### config.mk
export PLATFORM = ihp-sg13g2
export DESIGN_NAME = regfile_wr_flat
export DESIGN_NICKNAME = d
export VERILOG_FILES = /design/src/rtl/regfile_pkg.sv /design/src/rtl/regfile_wr_if.sv /design/src/rtl/regfile_wr_decoder5to32.sv /design/src/rtl/regfile_wr.sv /design/src/flat_wrapper.sv
export SDC_FILE = /design/constraint.sdc
export NUM_CORES = 2
export LEC_CHECK = 0
export BUFFER_PORTS_ARGS = -buffer_cell sg13g2_buf_2
export CAP_MARGIN = 20
export CORE_ASPECT_RATIO = 1.4
export CORE_UTILIZATION = 31
export CTS_CLUSTER_DIAMETER = 80
export CTS_CLUSTER_SIZE = 5
export DETAILED_ROUTE_END_ITERATION = 8
export PLACE_DENSITY = 0.57
export SYNTH_ARGS = -nofsm -noshare
export SYNTH_HDL_FRONTEND = slang
export SYNTH_SLANG_ARGS = --single-unit
### constraint.sdc
create_clock -name clock -period 18.5 [get_ports clock]
set_input_delay 0.925 -clock clock [delete_from_list [all_inputs] [get_ports clock]]
set_output_delay 0.925 -clock clock [all_outputs]
set_load 0.01 [all_outputs]
### src/rtl/regfile_pkg.sv
// regfile_pkg: shared definitions for the register-file write path.
//   NUM_REGS   : number of architectural registers (32)
//   ADDR_W     : register index width (5)
//   wr_state_e : write-buffer occupancy (EMPTY / HELD)
//   onehot_of  : helper turning a register index into a one-hot vector
package regfile_pkg;

  localparam int NUM_REGS = 32;
  localparam int ADDR_W   = 5;

  typedef enum logic {
    EMPTY = 1'b0,
    HELD  = 1'b1
  } wr_state_e;

  // One-hot vector with only bit 'addr' set.
  function automatic logic [NUM_REGS-1:0] onehot_of(input logic [ADDR_W-1:0] addr);
    onehot_of = {{(NUM_REGS-1){1'b0}}, 1'b1} << addr;
  endfunction

endpackage

### src/rtl/regfile_wr_if.sv
// regfile_wr_if: write-request channel into the register file.
//   wr_valid  : request present (master -> slave)
//   wr_ready  : slave can take a request this cycle (slave -> master)
//   wr_addr   : destination register index
//   wr_data   : write data
//   wr_freeze : stalls commit of the held write (master -> slave)
interface regfile_wr_if #(
  parameter int DATA_W = 32
) ();
  import regfile_pkg::*;

  logic              wr_valid;
  logic              wr_ready;
  logic [ADDR_W-1:0] wr_addr;
  logic [DATA_W-1:0] wr_data;
  logic              wr_freeze;

  modport master (
    output wr_valid,
    output wr_addr,
    output wr_data,
    output wr_freeze,
    input  wr_ready
  );

  modport slave (
    input  wr_valid,
    input  wr_addr,
    input  wr_data,
    input  wr_freeze,
    output wr_ready
  );

endinterface

### src/rtl/regfile_wr_decoder5to32.sv
// decoder5to32: 5-bit index to 32-bit one-hot decoder.
//   addr   : register index
//   en     : decode enable
//   onehot : one-hot of addr when en is high, all zeros otherwise
module decoder5to32
  import regfile_pkg::*;
(
  input  logic [ADDR_W-1:0]   addr,
  input  logic                en,
  output logic [NUM_REGS-1:0] onehot
);

  // Gated one-hot decode of the index.
  always_comb begin
    onehot = {NUM_REGS{1'b0}};
    if (en) begin
      onehot = onehot_of(addr);
    end else begin
      onehot = {NUM_REGS{1'b0}};
    end
  end

endmodule

### src/rtl/regfile_wr.sv
// regfile_wr: 32-entry register file write path with a one-deep write buffer.
//   clock        : rising-edge clock
//   reset        : asynchronous active-high reset
//   wr           : write channel (slave side of regfile_wr_if)
//   reg_flat     : all registers flattened, register k at [DATA_W*k +: DATA_W]
//   dec_onehot   : one-hot of the most recently committed address
//   commit_pulse : one-cycle pulse per committed write
// A request is captured into the buffer on accept and committed on the next
// edge unless wr_freeze is high. A commit and a new accept may share an edge,
// giving one write per cycle while unfrozen. Register 0 has no storage.
module regfile_wr
  import regfile_pkg::*;
#(
  parameter int DATA_W = 32
) (
  input  logic                       clock,
  input  logic                       reset,
  regfile_wr_if.slave                wr,
  output logic [NUM_REGS*DATA_W-1:0] reg_flat,
  output logic [NUM_REGS-1:0]        dec_onehot,
  output logic                       commit_pulse
);

  wr_state_e           state_r;
  logic [ADDR_W-1:0]   held_addr_r;
  logic [DATA_W-1:0]   held_data_r;
  logic [DATA_W-1:0]   regs_r [NUM_REGS-1:1];
  logic [NUM_REGS-1:0] dec_onehot_r;
  logic                commit_pulse_r;

  logic                ready_s;
  logic                commit_s;
  logic                accept_s;
  logic [NUM_REGS-1:0] dec_s;

  // Ready, commit and accept conditions for the current cycle.
  always_comb begin
    ready_s  = 1'b0;
    commit_s = 1'b0;
    if (state_r == HELD) begin
      commit_s = ~wr.wr_freeze;
      ready_s  = ~wr.wr_freeze;
    end else begin
      commit_s = 1'b0;
      ready_s  = 1'b1;
    end
    accept_s = wr.wr_valid & ready_s;
  end

  assign wr.wr_ready = ready_s;

  // Decode is enabled only on a commit, so dec_s doubles as the write strobe.
  decoder5to32 u_dec (
    .addr   (held_addr_r),
    .en     (commit_s),
    .onehot (dec_s)
  );

  // Buffer state machine, captured request, and commit status outputs.
  always_ff @(posedge clock or posedge reset) begin
    if (reset) begin
      state_r        <= EMPTY;
      held_addr_r    <= {ADDR_W{1'b0}};
      held_data_r    <= {DATA_W{1'b0}};
      dec_onehot_r   <= {NUM_REGS{1'b0}};
      commit_pulse_r <= 1'b0;
    end else begin
      commit_pulse_r <= commit_s;
      if (commit_s) begin
        dec_onehot_r <= dec_s;
      end
      case (state_r)
        EMPTY: begin
          if (accept_s) begin
            state_r     <= HELD;
            held_addr_r <= wr.wr_addr;
            held_data_r <= wr.wr_data;
          end
        end
        HELD: begin
          // An accept in HELD implies freeze is low, so a commit happens too.
          if (accept_s) begin
            state_r     <= HELD;
            held_addr_r <= wr.wr_addr;
            held_data_r <= wr.wr_data;
          end else if (commit_s) begin
            state_r <= EMPTY;
          end
        end
        default: begin
          state_r <= EMPTY;
        end
      endcase
    end
  end

  // Register storage; only the strobed register takes the held data.
  always_ff @(posedge clock or posedge reset) begin
    if (reset) begin
      for (int k = 1; k < NUM_REGS; k++) begin
        regs_r[k] <= {DATA_W{1'b0}};
      end
    end else begin
      for (int k = 1; k < NUM_REGS; k++) begin
        if (dec_s[k]) begin
          regs_r[k] <= held_data_r;
        end
      end
    end
  end

  // Flatten storage onto the read bus; register 0 is hard-wired to zero.
  always_comb begin
    reg_flat = {(NUM_REGS*DATA_W){1'b0}};
    for (int k = 1; k < NUM_REGS; k++) begin
      reg_flat[k*DATA_W +: DATA_W] = regs_r[k];
    end
  end

  assign dec_onehot   = dec_onehot_r;
  assign commit_pulse = commit_pulse_r;

endmodule

### src/flat_wrapper.sv
// flat-port wrapper written by rule: the top's interface ports become plain ports
module regfile_wr_flat import regfile_pkg::*;
#(
  parameter int DATA_W = 32
)
  (clock, reset, reg_flat, dec_onehot, commit_pulse, wr_wr_valid, wr_wr_addr, wr_wr_data, wr_wr_freeze, wr_wr_ready);
  regfile_wr_if #(.DATA_W(DATA_W)) wr_i ();
  input  logic clock;
  input  logic reset;
  output logic [NUM_REGS*DATA_W-1:0] reg_flat;
  output logic [NUM_REGS-1:0] dec_onehot;
  output logic commit_pulse;
  input wire logic [$bits(wr_i.wr_valid)-1:0] wr_wr_valid;
  input wire logic [$bits(wr_i.wr_addr)-1:0] wr_wr_addr;
  input wire logic [$bits(wr_i.wr_data)-1:0] wr_wr_data;
  input wire logic [$bits(wr_i.wr_freeze)-1:0] wr_wr_freeze;
  output wire logic [$bits(wr_i.wr_ready)-1:0] wr_wr_ready;
  assign wr_i.wr_valid = wr_wr_valid;
  assign wr_i.wr_addr = wr_wr_addr;
  assign wr_i.wr_data = wr_wr_data;
  assign wr_i.wr_freeze = wr_wr_freeze;
  assign wr_wr_ready = wr_i.wr_ready;
  regfile_wr #(.DATA_W(DATA_W)) u_core (.clock(clock), .reset(reset), .wr(wr_i), .reg_flat(reg_flat), .dec_onehot(dec_onehot), .commit_pulse(commit_pulse));
endmodule
==> impl_metrics.toml <==
[clock_tree]
htreeDepth = 5
cts.sinks = 1063
clk_pin_slew_worst_paths_ns = 0.02
clk_latency_ns = 0.46
clock_path_buffers = 4
cts-root-buf = "buf_16"
cts_hold_buf = 0
cts_buffers = 265
cts_setup_buffers = 0
cts_tree = "done"
cts_resized = 0

[worst_hold_path]
min_from = "u_core.dec_onehot[29]"
hold_path.class = "reg -> reg"

[finish]
drive_gt1_frac = 0.339
syn2layout_area_growth_pct = 26.8
register_area_um2 = 52100
fill_cells = 14200
multiInputGateArea_um2 = 19600
nNetsFinal = 4035
mostFrequentLayoutCells = "buf_2, dfrbpq_1, mux2_1"
layout_commonest_cell = "buf_2"

[detailed_routing]
viasPerCell = 6.47
drt_iter0_drc = 1283
wl_per_cell_um = 56.3
drt_wl_total_mm = 226
drcViolationCount = 0
drtPass1Iterations = 5
wl_metal3_mm = 102
wl_metal4_mm = 5.10
vias = 25900
ant_nets = 0
wl_metal2_mm = 119

[timing]
skew_ns = 0.0449
drv_slew = 0
fmax_mhz = 301
fin_hold_ws_ns = 0.305
slew_headroom = 0.391
hold_viol_final = 0
min_period_ns = 3.32
rsz0062_at_grt = "no"
fin_crit_sh = 0.179
setup_viol = 0
drv_fanout = 1
worstMarginPinSlew_ns = 1.53
tns_ns = 0

[global_routing]
grt_max_degree = 17
grt_use_total = 0.0991
gr-total-overflow = 0
grt_pass1_wl_mm = 299
grt_antenna_before_repair = 0
grt_pass1_vias = 27900

[die]
die_w_um = 456
die_y_um = 624
ios = 1099
start_util = 0.312
core_area_um2 = 246000
rows = 155
tap_cells = 0
die_area_um2 = 284000

[power]
comb_power_share = 0.169
power_frac_clock = 0.327
switching_power_uw = 2040
p_seq_frac = 0.504
leakagePower_uw = 10.2
irDropWorstVdd_mv = 1.37
switching_share = 0.220
p_per_area_nw_per_um2 = 94.9
intPower_uw = 7200

[synth]
seq_area_frac_synth = 0.678
synth_warnings = 1
synth_area_per_cell_um2 = 30.9
synthDistinctLibCells = 19
synth_area_um2 = 76800
synthCells = 2483
ys_ff_latch = 1063
synthTopCellsByArea = "dfrbpq_1, mux2_1, buf_16"
yosys.area.top_type_share = 0.678
synth_top_area_cell = "dfrbpq_1"

[setup_path]
r2r_start = "u_core.held_addr_r[2]"
timing_worst_setup_path_type = "in -> reg"
critPathCaptureType = "flip-flop"
crit_path_start_kind = "input pin"
timing.critical_path.from = "wr_wr_freeze"
worstPathArrival_ns = 3.64
worstPathRequired_ns = 18.82
cp_max_fo = 8

[flow_run]
maxCapViolations = 0

[placed_design]
gp_congestion = 0.648
hpwl_mm = 181
portBuffers = 1066

[outcome]
violations = "max-fanout violations"
status = "complete, but fails checks"
-- cells in the mapped netlist (all sizes together) --
cell type	instances
inv	3
nor3	15
nand2b	6
nand2	4
a21o	31
buf	310
o21ai	1
tielo	1
or2	2
nand3b	1
mux2	1029
or3	1
dfrbpq	1063
nor4	16
-- stage by stage --
stage                     std cells  utilization  area, um2  power (uW)  worst slack (ns)
after floorplan                2514            -      77100        5280              8.45
after global placement         3727        0.345      85000        6240             14.48
after detailed placement       3727        0.345      85000        6250             14.46
after CTS                      4009        0.396      97500        9260             15.05
after global routing           4009        0.396      97500        9500             14.93
final                          4010        0.396      97500        9250             15.18
-- path summary, 6_finish.rpt --
kind | cells past startpoint | slack, ns | end
worst max-delay path | 7 | 15.18 | u_core.reg_flat[398]
worst min-delay path | 1 | 0.30 | u_core.dec_onehot[29]
worst max register to register | 6 | 15.49 | u_core.reg_flat[398]
worst min register to register | 1 | 0.30 | u_core.dec_onehot[29]
max in group asynchronous | 11 | 15.62 | u_core.reg_flat[686]
min in group asynchronous | 3 | 1.02 | u_core.reg_flat[216]
-- worst max-delay path, cell delays in order --
cell and delay (ns):
buf_2 0.08, nand2b_1 0.20, nor4_1 1.23, buf_1 0.45
buf_1 0.29, buf_1 0.25, mux2_1 0.21
-- power by group through the flow --
| stage | Combinational [uW] | Clock, uW | Sequential [uW] |
|---|---|---|---|
| final | 1560 | 3020 | 4660 |
| after global routing | 1660 | 3120 | 4720 |
| after CTS | 1580 | 3030 | 4660 |
| after detailed placement | 1580 | 0 | 4670 |
| after global placement | 1560 | 0 | 4670 |
| after floorplan | 516 | 0 | 4770 |
-- metal layers --
metal   GRT usage  part of all wire
Metal4    0.00252             0.023
Metal2      0.239              0.53
Metal5   0.000202           0.00068
Metal3      0.161              0.45
-- cells by family (layout without fill, tap and decap cells) --
kind of cell | Yosys count | count (layout) | synth area share
flip-flops | 1063 | 1063 | 0.678
multiplexers | 1029 | 1029 | 0.243
buffers and inverters | 313 | 1808 | 0.0667
AND/OR/NAND/NOR | 45 | 45 | 0.00739
AO/OA/AOI/OAI | 32 | 32 | 0.00524
other | 1 | 33 | 0.0000944
-- cell type report --
class                           instances  area share
Clock buffer                          277       0.128
Sequential cell                      1063       0.534
Timing Repair Buffer                 1523       0.133
Inverter                                3    0.000186
Tie cell                               32     0.00238
Antenna cell                            1   0.0000558
Clock inverter                          5    0.000279
Multi-Input combinational cell       1106       0.202
-- sequential cells by signal (all words and copies together), names as in the netlist --
register,cells
u_core.held_addr_r,5
u_core.commit_pulse,1
u_core.state_r,1
u_core.reg_flat,992
u_core.dec_onehot,32
u_core.held_data_r,32
Note: power is estimated with default switching activity, not from simulation.
